[config.mk]
export PLATFORM = ihp-sg13g2
export DESIGN_NAME = vm2002_change_ctrl
export DESIGN_NICKNAME = d
export VERILOG_FILES = /design/src/rtl/vm2002_common_pkg.sv /design/src/rtl/vm2002_coin_tube.sv /design/src/rtl/vm2002_change_ctrl.sv
export SDC_FILE = /design/constraint.sdc
export NUM_CORES = 1
export LEC_CHECK = 0
export BUFFER_PORTS_ARGS = -buffer_cell sg13g2_buf_4
export CORE_ASPECT_RATIO = 1.25
export CORE_MARGIN = 20
export CORE_UTILIZATION = 25
export DETAILED_ROUTE_END_ITERATION = 16
export GPL_TIMING_DRIVEN = 0
export PLACE_DENSITY = 0.46
export SYNTH_ARGS = -nofsm -noshare
export SYNTH_HDL_FRONTEND = slang
export SYNTH_SLANG_ARGS = --single-unit
[constraint.sdc]
create_clock -name clk -period 2.4 [get_ports clk]
set_clock_uncertainty 0.15 [all_clocks]
set_input_delay 0.36 -clock clk [delete_from_list [all_inputs] [get_ports clk]]
set_output_delay 0.36 -clock clk [all_outputs]
set_load 0.1 [all_outputs]
[src/rtl/vm2002_common_pkg.sv]
// Shared types and coin constants for the vm2002 change-return path.
// Coin codes double as eject solenoid selects; code 0 means no coin.
package vm2002_common_pkg;

  typedef enum logic [2:0] {
    ST_IDLE   = 3'd0,
    ST_SELECT = 3'd1,
    ST_EJECT  = 3'd2,
    ST_DONE   = 3'd3,
    ST_JAM    = 3'd4
  } change_state_t;

  typedef enum logic [1:0] {
    COIN_NONE    = 2'd0,
    COIN_NICKEL  = 2'd1,
    COIN_DIME    = 2'd2,
    COIN_QUARTER = 2'd3
  } coins_t;

  localparam logic [4:0] COIN_VAL_NICKEL  = 5'd5;
  localparam logic [4:0] COIN_VAL_DIME    = 5'd10;
  localparam logic [4:0] COIN_VAL_QUARTER = 5'd25;

  function automatic logic [4:0] coin_value(input coins_t coin);
    logic [4:0] val;
    case (coin)
      COIN_NICKEL:  val = COIN_VAL_NICKEL;
      COIN_DIME:    val = COIN_VAL_DIME;
      COIN_QUARTER: val = COIN_VAL_QUARTER;
      default:      val = 5'd0;
    endcase
    return val;
  endfunction

endpackage

[src/rtl/vm2002_coin_tube.sv]
// One coin-tube inventory: saturating refill add, single-coin decrement.
// o_sat flags an add whose sum would exceed the tube capacity.
module vm2002_coin_tube
  import vm2002_common_pkg::*;
#(
  parameter int TUBE_W   = 6,
  parameter int TUBE_MAX = 50
) (
  input  logic              i_clk,
  input  logic              i_hrst,
  input  logic              i_add_en,
  input  logic [TUBE_W-1:0] i_add_cnt,
  input  logic              i_dec_en,
  output logic [TUBE_W-1:0] o_cnt,
  output logic              o_sat
);

  localparam logic [TUBE_W:0]   L_MAX_W = (TUBE_W + 1)'(TUBE_MAX);
  localparam logic [TUBE_W-1:0] L_MAX   = TUBE_W'(TUBE_MAX);

  logic [TUBE_W-1:0] r_cnt;
  logic [TUBE_W:0]   w_sum;

  assign w_sum = {1'b0, r_cnt} + {1'b0, i_add_cnt};
  assign o_sat = i_add_en && (w_sum > L_MAX_W);
  assign o_cnt = r_cnt;

  // Tube inventory register
  always_ff @(posedge i_clk) begin
    if (i_hrst) begin
      r_cnt <= {TUBE_W{1'b0}};
    end else if (i_add_en) begin
      r_cnt <= o_sat ? L_MAX : w_sum[TUBE_W-1:0];
    end else if (i_dec_en && (r_cnt != {TUBE_W{1'b0}})) begin
      r_cnt <= r_cnt - {{(TUBE_W-1){1'b0}}, 1'b1};
    end else begin
      r_cnt <= r_cnt;
    end
  end

endmodule

[src/rtl/vm2002_change_ctrl.sv]
// Change-return sequencer: pays a balance greedily (Q > D > N) one coin at a
// time from three finite tubes, reports any unpaid residue, latches ack jams.
module vm2002_change_ctrl
  import vm2002_common_pkg::*;
#(
  parameter int AMT_W    = 16,
  parameter int TUBE_W   = 6,
  parameter int TUBE_MAX = 50,
  parameter int ACK_TO   = 255
) (
  input  logic              clk,
  input  logic              hrst,
  input  logic              req_valid,
  input  logic [AMT_W-1:0]  req_amount,
  output logic              req_ready,
  input  logic              refill_valid,
  input  logic [1:0]        refill_coin,
  input  logic [TUBE_W-1:0] refill_count,
  output logic              refill_err,
  output logic [1:0]        eject_coin,
  input  logic              eject_ack,
  output logic              done,
  output logic [AMT_W-1:0]  short_amount,
  output logic              jam,
  output logic [TUBE_W-1:0] nickel_cnt,
  output logic [TUBE_W-1:0] dime_cnt,
  output logic [TUBE_W-1:0] quarter_cnt
);

  localparam int              TO_W   = $clog2(ACK_TO + 1);
  localparam logic [TO_W-1:0] L_TO   = TO_W'(ACK_TO);
  localparam logic [AMT_W-1:0] L_VAL_N = AMT_W'(COIN_VAL_NICKEL);
  localparam logic [AMT_W-1:0] L_VAL_D = AMT_W'(COIN_VAL_DIME);
  localparam logic [AMT_W-1:0] L_VAL_Q = AMT_W'(COIN_VAL_QUARTER);

  change_state_t    r_state;
  coins_t           r_coin;
  coins_t           r_eject_coin;
  logic [AMT_W-1:0] r_remaining;
  logic [AMT_W-1:0] r_short;
  logic [TO_W-1:0]  r_to_cnt;
  logic             r_done;
  logic             r_jam;
  logic             r_refill_err;

  coins_t w_refill_coin;
  logic   w_idle, w_accept, w_refill_ok, w_refill_drop, w_ack;
  logic   w_add_n, w_add_d, w_add_q, w_dec_n, w_dec_d, w_dec_q;
  logic   w_sat_n, w_sat_d, w_sat_q;

  assign w_refill_coin = coins_t'(refill_coin);
  assign w_idle        = (r_state == ST_IDLE);
  assign w_accept      = req_valid && w_idle;
  // A coincident request always wins over a refill in IDLE.
  assign w_refill_ok   = refill_valid && w_idle && !req_valid && (w_refill_coin != COIN_NONE);
  assign w_refill_drop = refill_valid && !w_refill_ok;
  assign w_add_n       = w_refill_ok && (w_refill_coin == COIN_NICKEL);
  assign w_add_d       = w_refill_ok && (w_refill_coin == COIN_DIME);
  assign w_add_q       = w_refill_ok && (w_refill_coin == COIN_QUARTER);
  assign w_ack         = (r_state == ST_EJECT) && eject_ack;
  assign w_dec_n       = w_ack && (r_coin == COIN_NICKEL);
  assign w_dec_d       = w_ack && (r_coin == COIN_DIME);
  assign w_dec_q       = w_ack && (r_coin == COIN_QUARTER);

  vm2002_coin_tube #(.TUBE_W(TUBE_W), .TUBE_MAX(TUBE_MAX)) u_tube_n (
    .i_clk(clk), .i_hrst(hrst), .i_add_en(w_add_n), .i_add_cnt(refill_count),
    .i_dec_en(w_dec_n), .o_cnt(nickel_cnt), .o_sat(w_sat_n));
  vm2002_coin_tube #(.TUBE_W(TUBE_W), .TUBE_MAX(TUBE_MAX)) u_tube_d (
    .i_clk(clk), .i_hrst(hrst), .i_add_en(w_add_d), .i_add_cnt(refill_count),
    .i_dec_en(w_dec_d), .o_cnt(dime_cnt), .o_sat(w_sat_d));
  vm2002_coin_tube #(.TUBE_W(TUBE_W), .TUBE_MAX(TUBE_MAX)) u_tube_q (
    .i_clk(clk), .i_hrst(hrst), .i_add_en(w_add_q), .i_add_cnt(refill_count),
    .i_dec_en(w_dec_q), .o_cnt(quarter_cnt), .o_sat(w_sat_q));

  assign req_ready    = w_idle;
  assign refill_err   = r_refill_err;
  assign eject_coin   = r_eject_coin;
  assign done         = r_done;
  assign short_amount = r_short;
  assign jam          = r_jam;

  // Refill error pulse: dropped refills and saturating adds
  always_ff @(posedge clk) begin
    if (hrst) begin
      r_refill_err <= 1'b0;
    end else begin
      r_refill_err <= w_refill_drop || w_sat_n || w_sat_d || w_sat_q;
    end
  end

  // Change FSM with remaining balance and ack timeout
  always_ff @(posedge clk) begin
    if (hrst) begin
      r_state      <= ST_IDLE;
      r_coin       <= COIN_NONE;
      r_eject_coin <= COIN_NONE;
      r_remaining  <= {AMT_W{1'b0}};
      r_short      <= {AMT_W{1'b0}};
      r_to_cnt     <= {TO_W{1'b0}};
      r_done       <= 1'b0;
      r_jam        <= 1'b0;
    end else begin
      r_done <= 1'b0;
      case (r_state)
        ST_IDLE: begin
          if (w_accept) begin
            r_remaining <= req_amount;
            r_short     <= {AMT_W{1'b0}};
            r_state     <= (req_amount == {AMT_W{1'b0}}) ? ST_DONE : ST_SELECT;
          end else begin
            r_state <= ST_IDLE;
          end
        end
        ST_SELECT: begin
          r_to_cnt <= {TO_W{1'b0}};
          if ((r_remaining >= L_VAL_Q) && (quarter_cnt != {TUBE_W{1'b0}})) begin
            r_coin <= COIN_QUARTER; r_eject_coin <= COIN_QUARTER; r_state <= ST_EJECT;
          end else if ((r_remaining >= L_VAL_D) && (dime_cnt != {TUBE_W{1'b0}})) begin
            r_coin <= COIN_DIME; r_eject_coin <= COIN_DIME; r_state <= ST_EJECT;
          end else if ((r_remaining >= L_VAL_N) && (nickel_cnt != {TUBE_W{1'b0}})) begin
            r_coin <= COIN_NICKEL; r_eject_coin <= COIN_NICKEL; r_state <= ST_EJECT;
          end else begin
            r_short <= r_remaining;
            r_state <= ST_DONE;
          end
        end
        ST_EJECT: begin
          if (eject_ack) begin
            r_remaining  <= r_remaining - AMT_W'(coin_value(r_coin));
            r_eject_coin <= COIN_NONE;
            r_state      <= ST_SELECT;
          end else if (r_to_cnt == L_TO) begin
            r_eject_coin <= COIN_NONE;
            r_short      <= r_remaining;
            r_jam        <= 1'b1;
            r_state      <= ST_JAM;
          end else begin
            r_to_cnt <= r_to_cnt + {{(TO_W-1){1'b0}}, 1'b1};
          end
        end
        ST_DONE: begin
          r_done      <= 1'b1;
          r_remaining <= {AMT_W{1'b0}};
          r_state     <= ST_IDLE;
        end
        ST_JAM: begin
          r_jam        <= 1'b1;
          r_eject_coin <= COIN_NONE;
          r_state      <= ST_JAM;
        end
        default: begin
          r_state <= ST_IDLE;
        end
      endcase
    end
  end

endmodule

==> metrics.md, run 1 <==
| Metric | Value |
|---|---|
| Status | `complete, but fails checks` |
| Failing checks | `max-fanout violations` |
| Wire length of the first global-routing pass | `~36000 µm` |
| Post-detailed-route via-to-cell ratio | `5.89` |
| Final slew viol count | `0` |
| Leading post-synthesis cells by cell area | `sg13g2_dfrbpq_1, sg13g2_a21oi_1, sg13g2_o21ai_1` |
| Final standard cell count with taps included and fillers excluded | `between 800 and 900` |
| Crit path required time | `approximately 2.4 ns` |
| Flip-flop and latch count after synthesis | `a little under 70` |
| Maximum fanout count along the critical path | `8` |
| Most frequent cells after synthesis | `sg13g2_a21oi_1, sg13g2_dfrbpq_1, sg13g2_nor2_1` |
| Critical path origin | `r_remaining[7]` |
| Effective utilization at floorplan | `about a quarter` |
| Minimum clock period | `roughly 2.2 ns` |
| Area post-placement | `0.0106 mm²` |
| Worst setup SP type | `flop` |
| Utilization of the core after routing | `32.6%` |
| Number of library cell types mapped by synthesis | `38` |
| Worst slew margin relative to its limit | `between 70 and 80%` |
| Layout net count | `853` |
| Initial antenna violation count | `0` |
| Cell row count | `55` |
| Mapped Cells | `640` |
| Sequential cell fraction of total power | `40.6%` |
| Filler cell count in the final layout | `2386` |
| Slowest cell on the critical path | `sg13g2_nor4_2` |
| Slew at the pin closest to its max-slew limit | `0.542 ns` |
| ANT nets after route | `0` |
| Clock group share of total power | `around 34%` |
| Seq/Total Area, Yosys | `37.3%` |
| Area of the mapped netlist | `~0.009 mm²` |
| Overall global routing resource usage | `around 6.1%` |
| DIE HEIGHT | `251 µm` |
| Worst path cell trace | `buf_8, buf_1, nor4_2, nand4_1, buf_4, o21ai_1, nand3_1, nand2_2, and2_1, buf_8, buf_16, buf_1, nand3_1, a21oi_1` |
| Maximum level of the CTS H-tree | `4` |
| Synthesized area divided by synthesized cell count | `13.9 µm²` |
| Fraction of power spent switching nets | `27.4%` |
| Power, Total | `about 4.2 mW` |
| Number of clock sinks | `68` |
| Number of max-fanout violations in the final report | `1` |
| Clk pin slew, worst setup/hold paths | `0.03 ns` |
| RSZ-0062 raised after global routing | `no` |
| Worst r2r src | `r_remaining[7]` |
| I/O pin count | `69` |
| Routed wire length | `23200 µm` |
| DRC | `0` |
| Count of placed standard cells including taps | `between 800 and 900` |
| Crit path kind | `flop to flop` |
| Endpoints failing hold | `0` |
| Leading area contributor after synthesis | `sg13g2_dfrbpq_1` |
| Number of buffer cells added on primary ports | `63` |
| Final total negative setup slack | `0 ns` |
| Growth of design area from synthesis to finish | `27.8%` |
| Buffer levels on the longest clock path | `2` |
| Post-placement worst setup slack | `0.0825 ns` |
| Combinational power share | `~25%` |
| Number of clock buffers inserted by TritonCTS | `17` |
| Nature of the critical path endpoint | `flop` |
| Beginning of the worst hold path | `short_amount[5]` |
| Area of all placed cells without fillers | `between 0.01 and 0.015 mm²` |
| Share of Yosys cell area claimed by the top area cell type | `37.3%` |
| Hold Worst Slack | `~0.14 ns` |
| Clock tree from TritonCTS | `built` |
| Routed via count | `4911` |
| Most frequently used cell type in the post-synthesis netlist | `sg13g2_a21oi_1` |
| Internal cell power | `3.06 mW` |
| Number of warnings issued by yosys | `1` |
| Number of tap cells inserted | `0` |
| Final setup vio count | `0` |
| Synth Flop Type | `sg13g2_dfrbpq_1` |
| First-pass iteration count of the detailed router | `4` |
| Final critical-path setup slack | `between 0.15 and 0.2 ns` |
| Area of the die | `between 0.05 and 0.06 mm²` |
| Clock insertion delay at the later pin of the skew report | `about 0.3 ns` |
| Leakage power summed over all cells | `approximately 1500 nW` |
| Hold_buf cts | `0` |
| Diodes inserted | `0` |
| Pin count of the biggest net entering global routing | `17` |
| Achievable frequency | `around 450 MHz` |
| Class of the most critical hold timing path | `flop to flop` |
| Max-cap violation count | `0` |
| Routed len/inst | `between 20 and 30 µm` |
| Clk Tree Root Cell | `sg13g2_buf_8` |
| Width of the die | `approximately 210 µm` |
| Leftover overflow at the end of global routing | `0` |
| Worst IR Drop VDD | `~7.6 mV` |
| Net load switching power | `approximately 1.2 mW` |
| Post-cts sizing count | `0` |
| Vias in the first global route | `~5000` |
| Dpl hpwl | `between 15000 and 20000 µm` |
| Largest stage delay on the critical path | `roughly 0.21 ns` |
| Count of buffers added by post-CTS timing repair for setup | `0` |
| Critical path arrival | `2.23 ns` |
| 1st-iter DRT viols | `between 200 and 250` |
| Final period util | `between 90 and 100%` |
| Power density relative to cell area | `370 mW/mm²` |
| Weighted congestion reported at the end of routability-driven placement | `just over 0.5` |
| Core Area | `0.0350 mm²` |
| Fraction of layout cells with a size suffix above 1 | `between 10% and 20%` |
==> sequential cells by signal, indices dropped and copies added (netlist names) <==
signal	count
done	1
eject_coin	2
jam	1
r_coin	2
r_remaining	16
r_state	3
r_to_cnt	8
refill_err	1
short_amount	16
u_tube_d.o_cnt	6
u_tube_n.o_cnt	6
u_tube_q.o_cnt	6
==> final cells by class <==
type	count	area (µm²)	area share [%]
Multi-Input combinational cell	491	4800	42.1
Sequential cell	68	3330	29.2
Timing Repair Buffer	98	1180	10.3
Clock buffer	17	749	6.57
Buffer	58	670	5.87
Tie cell	68	494	4.33
Inverter	22	120	1.05
Clock inverter	12	65.3	0.573
==> routing by layer <==
metal,GRT usage (%),vias to the layer above,routed length (µm)
Metal1,-,2610,-
Metal2,15.2,2225,12200
Metal3,9.79,76,10500
Metal4,0,0,533
Metal5,0,-,0
==> critical path, delay by kind of cell, from the launching register on <==
family	cells	cell delay, ns
compound gates	2	0.24
flops	1	0.18
buf+inv	6	0.65
simple gates	6	0.85
==> layout by cell type (no fill, tap or decap), types with 7 or more instances in the layout <==
cell and count:
sg13g2_inv_1 34, sg13g2_a21oi_1 74, sg13g2_a221oi_1 16, sg13g2_nor3_1 29
sg13g2_nor2b_1 9, sg13g2_nand2_1 52, sg13g2_and2_1 17, sg13g2_dfrbpq_1 68
sg13g2_o21ai_1 55, sg13g2_buf_2 8, sg13g2_buf_1 64, sg13g2_tiehi 68
sg13g2_and3_1 7, sg13g2_nor4_1 9, sg13g2_buf_4 79, sg13g2_xnor2_1 18
sg13g2_xor2_1 12, sg13g2_a22oi_1 19, sg13g2_or2_1 13, sg13g2_a21o_1 8
sg13g2_nand2b_1 15, sg13g2_nor2_1 61, sg13g2_nand3_1 32, sg13g2_nand3b_1 15
sg13g2_nand4_1 10, sg13g2_buf_16 18
==> power groups by stage <==
stage / logic [mW] / registers, mW / clock network, mW
floorplan: 0.636 / 1.81 / 0
global placement: 1.00 / 1.73 / 0
detailed placement: 1.04 / 1.73 / 0
CTS: 1.05 / 1.71 / 1.49
global route: 1.16 / 1.72 / 1.54
finish: 1.06 / 1.71 / 1.45
==> final timing paths <==
check / end / slack, ns / depth (start not counted)
min reg2reg: short_amount[5] / 0.14 / 2
min: short_amount[5] / 0.14 / 2
max: short_amount[7] / 0.19 / 14
max reg2reg: short_amount[7] / 0.19 / 14
==> cells by family (layout without fill, tap and decap cells) <==
kind of cell | count (synthesis) | count (layout) | synth area share, %
compound gates | 173 | 173 | 19.3
mux | 5 | 5 | 1.04
xor+xnor | 30 | 30 | 4.88
simple gates | 283 | 283 | 28.5
flops | 68 | 68 | 37.3
other cells | 1 | 68 | 0.0814
buf+inv | 80 | 207 | 8.85
No activity file was read; power rests on OpenSTA's default activity.
==> run 2, diff against run 1 <==
Clock period 2.4 ns to 2.1 ns, I/O delays scaled along.
==> metrics.md, run 2 (same netlist as run 1, synthesis figures left out) <==
| Metric | Value |
|---|---|
| Status | `complete, but fails checks` |
| Failing checks | `max-fanout violations` |
| Top routing layer in use | `Metal4` |
| Slew at the pin closest to its max-slew limit | `0.538 ns` |
| Most frequent cells in the layout | `sg13g2_buf_1, sg13g2_buf_4, sg13g2_a21oi_1, sg13g2_tiehi, sg13g2_dfrbpq_1` |
| Number of max-fanout violations in the final report | `1` |
| Post-detailed-route via-to-cell ratio | `5.90` |
| Endpoints failing hold | `0` |
| Dpl hpwl | `around 19000 µm` |
| Worst r2r src | `r_remaining[1]` |
| Area post-placement | `between 0.01 and 0.015 mm²` |
| Final setup vio count | `0` |
| Minimum clock period | `around 2 ns` |
| Number of tap cells inserted | `0` |
| Pin count of the biggest net entering global routing | `17` |
| Core Area | `between 0.03 and 0.04 mm²` |
| Crit path required time | `roughly 2.1 ns` |
| Hold worst-path end | `r_remaining[14]` |
| Buffer levels on the longest clock path | `2` |
| Achievable frequency | `approximately 500 MHz` |
| Final critical-path setup slack | `0.101 ns` |
| Post-placement worst setup slack | `-0.218 ns` |
| Overall global routing resource usage | `between 6 and 7%` |
| ANT nets after route | `0` |
| Routed via count | `around 5000` |
| Number of clock sinks | `around 70` |
| Weighted congestion reported at the end of routability-driven placement | `~0.51` |
| Final standard cell count with taps included and fillers excluded | `862` |
| Power density relative to cell area | `418 mW/mm²` |
| Clk pin slew, worst setup/hold paths | `~0.030 ns` |
| Number of buffer cells added on primary ports | `63` |
| Routed wire length | `about 24000 µm` |
| Wire length of the first global-routing pass | `between 30000 and 40000 µm` |
| Leftover overflow at the end of global routing | `0` |
| DIE HEIGHT | `approximately 250 µm` |
| Maximum fanout count along the critical path | `8` |
| Max-cap violation count | `0` |
| Crit path kind | `flop to flop` |
| Metal4 wirelength from detailed routing | `around 680 µm` |
| Clk Tree Root Cell | `sg13g2_buf_8` |
| Number of cells traversed by the worst register-to-register path | `13` |
| Worst slew margin relative to its limit | `just under 80%` |
| Fraction of layout cells with a size suffix above 1 | `about 16%` |
| Effective utilization at floorplan | `between 20% and 30%` |
| Critical path origin | `r_remaining[1]` |
| Cell row count | `55` |
| Cell depth of the worst min-delay path | `3` |
| I/O pin count | `slightly below 70` |
| Diodes inserted | `0` |
| Beginning of the worst hold path | `req_amount[14]` |
| Initial antenna violation count | `0` |
| Power, Total | `slightly below 5 mW` |
| Layout net count | `a little under 900` |
| Critical path arrival | `approximately 2.0 ns` |
| Area of all placed cells without fillers | `0.0117 mm²` |
| DRC | `0` |
| Leakage power summed over all cells | `1510 nW` |
| Worst setup SP type | `flop` |
| Final slew viol count | `0` |
| Count of placed standard cells including taps | `803` |
| Final total negative setup slack | `0 ns` |
| Vias in the first global route | `~5000` |
| Final period util | `a little over nine tenths` |
| Maximum level of the CTS H-tree | `4` |
| Growth of design area from synthesis to finish | `30.8%` |
| End of the worst register-to-register path | `r_remaining[14]` |
| Routed wl Metal3 | `approximately 11000 µm` |
| Utilization of the core after routing | `33.3%` |
| Flop-to-flop setup slack | `between 0.1 and 0.15 ns` |
| Area of the die | `around 0.052 mm²` |
| Area occupied by multi-input gates | `just under 0.005 mm²` |
| Flip-flop and latch area | `approximately 0.0033 mm²` |
| Routed len/inst | `between 20 and 30 µm` |
| Width of the die | `between 200 and 250 µm` |
| Post-route Metal2 wirelength | `about 12000 µm` |
| First-pass iteration count of the detailed router | `4` |
| Worst IR Drop VDD | `roughly 8.5 mV` |
| Hold Worst Slack | `between 0.1 and 0.15 ns` |
| 1st-iter DRT viols | `about 260` |
| Class of the most critical hold timing path | `primary input to flop` |
| Nature of the critical path endpoint | `flop` |
| Filler cell count in the final layout | `~2400` |
| Clock tree from TritonCTS | `built` |
| Number of clock buffers inserted by TritonCTS | `17` |
| Clock insertion delay at the later pin of the skew report | `approximately 0.30 ns` |
==> run 2: cell count changes in the layout (fill, tap and decap cells not counted), sizes merged <==
cell  previous run  this run
buf            173       201
==> run 2: how the worst max path moves through the flow <==
stage | to | slack (ns) | cells past startpoint
after floorplan | u_tube_q.o_cnt[2] | 0.08 | 11
after global placement | u_tube_d.o_cnt[4] | -0.05 | 11
after detailed placement | short_amount[7] | -0.22 | 13
after CTS | u_tube_n.o_cnt[3] | -0.009 | 11
after global routing | u_tube_d.o_cnt[3] | -0.04 | 16
final | r_remaining[14] | 0.10 | 13
==> run 2: final cells by class <==
type	instances	share of cell area, %
clock inverter	12	0.560
buffer	58	5.74
inverter	22	1.03
sequential	68	28.6
tie	68	4.23
multi-input combinational	491	41.4
timing repair buffer	126	12.1
clock buffer	17	6.42
==> run 2: critical path: stages (launching register included) <==
cell and delay, ns:
sg13g2_dfrbpq_1 0.17, sg13g2_buf_4 0.07, sg13g2_buf_4 0.09, sg13g2_o21ai_1 0.12, sg13g2_a21oi_1 0.10, sg13g2_o21ai_1 0.16, sg13g2_buf_2 0.12, sg13g2_or2_1 0.11
sg13g2_nand4_1 0.13, sg13g2_buf_4 0.12, sg13g2_nor4_2 0.21, sg13g2_mux2_1 0.21, sg13g2_nand2_1 0.04, sg13g2_a21oi_1 0.07
==> run 2: timing repair <==
action,4_1_cts,5_1_grt
pin swaps,3,21
setup buffers,2,28
hold buffers,0,0
resized for setup,3,11
setup endpoints to repair,11,19
==> run 2: routing by layer <==
| layer | global-route usage, % | vias to the layer above |
|---|---|---|
| Metal1 | - | 2663 |
| Metal2 | 15.3 | 2321 |
| Metal3 | 9.77 | 101 |
| Metal4 | 0 | 0 |
| Metal5 | 0 | - |
==> run 2: where the power goes <==
part	total, mW	switching [mW]	internal (mW)
Combinational	1.26	0.778	0.478
Clock	1.66	0.503	1.16
Sequential	1.96	0.0546	1.90
==> run 3, diff against run 2 <==
Clock period 2.1 ns to 1.9 ns, I/O delays scaled along.
==> metrics.md, run 3 (same netlist as run 1, synthesis figures left out) <==
| Metric | Value |
|---|---|
| Final critical-path setup slack | `-0.0140 ns` |
| Status | `complete, but fails checks` |
| Max-cap violation count | `0` |
| Number of buffer cells added on primary ports | `63` |
| RSZ-0062 raised after global routing | `yes` |
| Cell row count | `55` |
| Net load switching power | `between 1.5 and 2 mW` |
| Buffer levels on the longest clock path | `2` |
| Nature of the critical path endpoint | `flop` |
| Clock group share of total power | `about a third` |
| Initial antenna violation count | `0` |
| Final period util | `101%` |
| Cell depth of the worst min-delay path | `3` |
| Count of placed standard cells including taps | `approximately 800` |
| Crit path kind | `flop to flop` |
| Width of the die | `approximately 210 µm` |
| Failing checks | `max-fanout violations, negative setup slack` |
| Fraction of layout cells with a size suffix above 1 | `a little under a fifth` |
| Leftover overflow at the end of global routing | `0` |
| Vias in the first global route | `roughly 5200` |
| Class of the most critical hold timing path | `primary input to flop` |
| Critical path arrival | `between 1.5 and 2 ns` |
| Final setup vio count | `1` |
| Weighted congestion reported at the end of routability-driven placement | `between 0.5 and 0.6` |
| Final total negative setup slack | `-0.0140 ns` |
| Final standard cell count with taps included and fillers excluded | `between 900 and 1000` |
| Most frequent cells in the layout | `sg13g2_buf_1, sg13g2_buf_4, sg13g2_a21oi_1, sg13g2_tiehi, sg13g2_dfrbpq_1` |
| Clk Tree Root Cell | `sg13g2_buf_8` |
| Fraction of power spent switching nets | `between 20% and 30%` |
| Number of max-fanout violations in the final report | `1` |
| Routed len/inst | `approximately 27 µm` |
| First-pass iteration count of the detailed router | `5` |
| Commonest non-fill, non-tap cell in the layout | `sg13g2_buf_1` |
| ANT nets after route | `0` |
| Slew at the pin closest to its max-slew limit | `approximately 0.48 ns` |
| DIE HEIGHT | `between 200 and 300 µm` |
| Leakage power summed over all cells | `roughly 1500 nW` |
| Diodes inserted | `0` |
| Routed via count | `around 5300` |
| Layout net count | `between 900 and 1000` |
| Worst slew margin relative to its limit | `slightly above 80%` |
| Maximum level of the CTS H-tree | `4` |
| Final slew viol count | `0` |
| I/O pin count | `69` |
| Clock tree from TritonCTS | `built` |
| Endpoints failing hold | `0` |
| Growth of design area from synthesis to finish | `36.6%` |
| Routed wire length | `24400 µm` |
| Area of the die | `0.0525 mm²` |
| Worst IR Drop VDD | `roughly 4 mV` |
| Utilization of the core after routing | `around a third` |
| DRC | `0` |
| Dpl hpwl | `18700 µm` |
| 1st-iter DRT viols | `between 200 and 250` |
| Clk pin slew, worst setup/hold paths | `0.03 ns` |
| Sequential cell fraction of total power | `38.9%` |
| Filler cell count in the final layout | `between 2000 and 2500` |
| Crit path required time | `1.93 ns` |
| Number of cells traversed by the worst register-to-register path | `14` |
| Clock insertion delay at the later pin of the skew report | `just over 0.3 ns` |
| Number of clock buffers inserted by TritonCTS | `17` |
| Pin count of the biggest net entering global routing | `17` |
| Combinational power share | `between 20% and 30%` |
| Maximum fanout count along the critical path | `8` |
| Minimum clock period | `roughly 1.9 ns` |
| Post-detailed-route via-to-cell ratio | `5.82` |
| Number of clock sinks | `68` |
| Overall global routing resource usage | `under 10%` |
| Worst setup SP type | `flop` |
| Internal cell power | `between 4 and 5 mW` |
| Core Area | `between 0.03 and 0.04 mm²` |
| Achievable frequency | `around 520 MHz` |
| Number of tap cells inserted | `0` |
| Wire length of the first global-routing pass | `roughly 37000 µm` |
| Hold_buf cts | `0` |
| Effective utilization at floorplan | `around a quarter` |
| Power density relative to cell area | `around 460 mW/mm²` |
## run 3: changes by cell type in the layout (fill, tap and decap cells not counted), moves of 3 or more
cell / before / now
sg13g2_dfrbpq_2: 1 / 6
sg13g2_buf_1: 82 / 116
sg13g2_a21oi_1: 74 / 68
sg13g2_nor2_1: 60 / 54
sg13g2_nor2_2: 5 / 11
sg13g2_nor3_1: 26 / 23
sg13g2_nor3_2: 5 / 8
sg13g2_a21oi_2: 1 / 7
sg13g2_buf_2: 15 / 25
sg13g2_dfrbpq_1: 67 / 62
sg13g2_buf_8: 4 / 7
## run 3: layout make-up
cell class	instances	area (µm²)	share of cell area [%]
clock buffers	20	771	6.33
repair buffers	172	1890	15.5
plain buffers	55	599	4.91
flip-flops and latches	68	3340	27.4
inverters	22	120	0.982
tie cells	68	494	4.05
clock inverters	12	65.3	0.536
multi-input cells	491	4910	40.3
## run 3: repair_timing
action,CTS,global route
pin swaps,20,48
endpoints found under the hold margin,0,0
setup buffers,29,52
resized for setup,17,37
setup endpoints to repair,34,48
## run 3: final timing paths
| kind | start | end | slack (ns) |
|---|---|---|---|
| min reg2reg | short_amount[5] | short_amount[5] | 0.15 |
| max | r_remaining[7] | short_amount[9] | -0.01 |
| max reg2reg | r_remaining[7] | short_amount[9] | -0.01 |
| min | req_amount[15] | r_remaining[15] | 0.08 |
## run 3: through the flow
| stage | setup slack (ns) | hold slack, ns | total power, mW | instance area [µm²] |
|---|---|---|---|---|
| 5_1_grt | -0.122 | 0.0396 | 5.84 | 12200 |
| 4_1_cts | 0.000709 | 0.0391 | 5.50 | 11700 |
| 6_report | -0.0140 | 0.0765 | 5.57 | 12200 |
| 3_3_place_gp | -0.205 | 0.141 | 3.45 | 10300 |
| 3_5_place_dp | -0.430 | 0.144 | 3.50 | 10600 |
| 2_1_floorplan | -0.0432 | 0.125 | 3.10 | 9430 |
## run 3: worst max-delay path, stage by stage, from the launching register on
cell and delay [ns]:
sg13g2_dfrbpq_2 0.20, sg13g2_buf_16 0.08, sg13g2_nor4_2 0.17, sg13g2_buf_1 0.11
sg13g2_nand4_1 0.12, sg13g2_buf_4 0.11, sg13g2_o21ai_1 0.13, sg13g2_nand3_1 0.13
sg13g2_nand2_2 0.09, sg13g2_and2_1 0.11, sg13g2_buf_8 0.08, sg13g2_buf_16 0.07
sg13g2_buf_16 0.06, sg13g2_nand3_1 0.09, sg13g2_a21oi_2 0.09
## run 3: per-layer routing
layer / track usage (%) / vias up / wire [µm]
Metal2: 16.0 / 2406 / 13000
Metal3: 9.79 / 126 / 10600
Metal4: 0.172 / 0 / 838
Metal5: 0 / - / 0
Metal1: - / 2752 / -
## run 3: power by group through the flow
| stage | clock [mW] | sequential, mW | combinational [mW] |
|---|---|---|---|
| after floorplan | 0 | 2.29 | 0.804 |
| after global placement | 0 | 2.18 | 1.27 |
| after detailed placement | 0 | 2.18 | 1.32 |
| after CTS | 1.92 | 2.16 | 1.41 |
| after global routing | 1.99 | 2.18 | 1.67 |
| final | 1.87 | 2.17 | 1.54 |
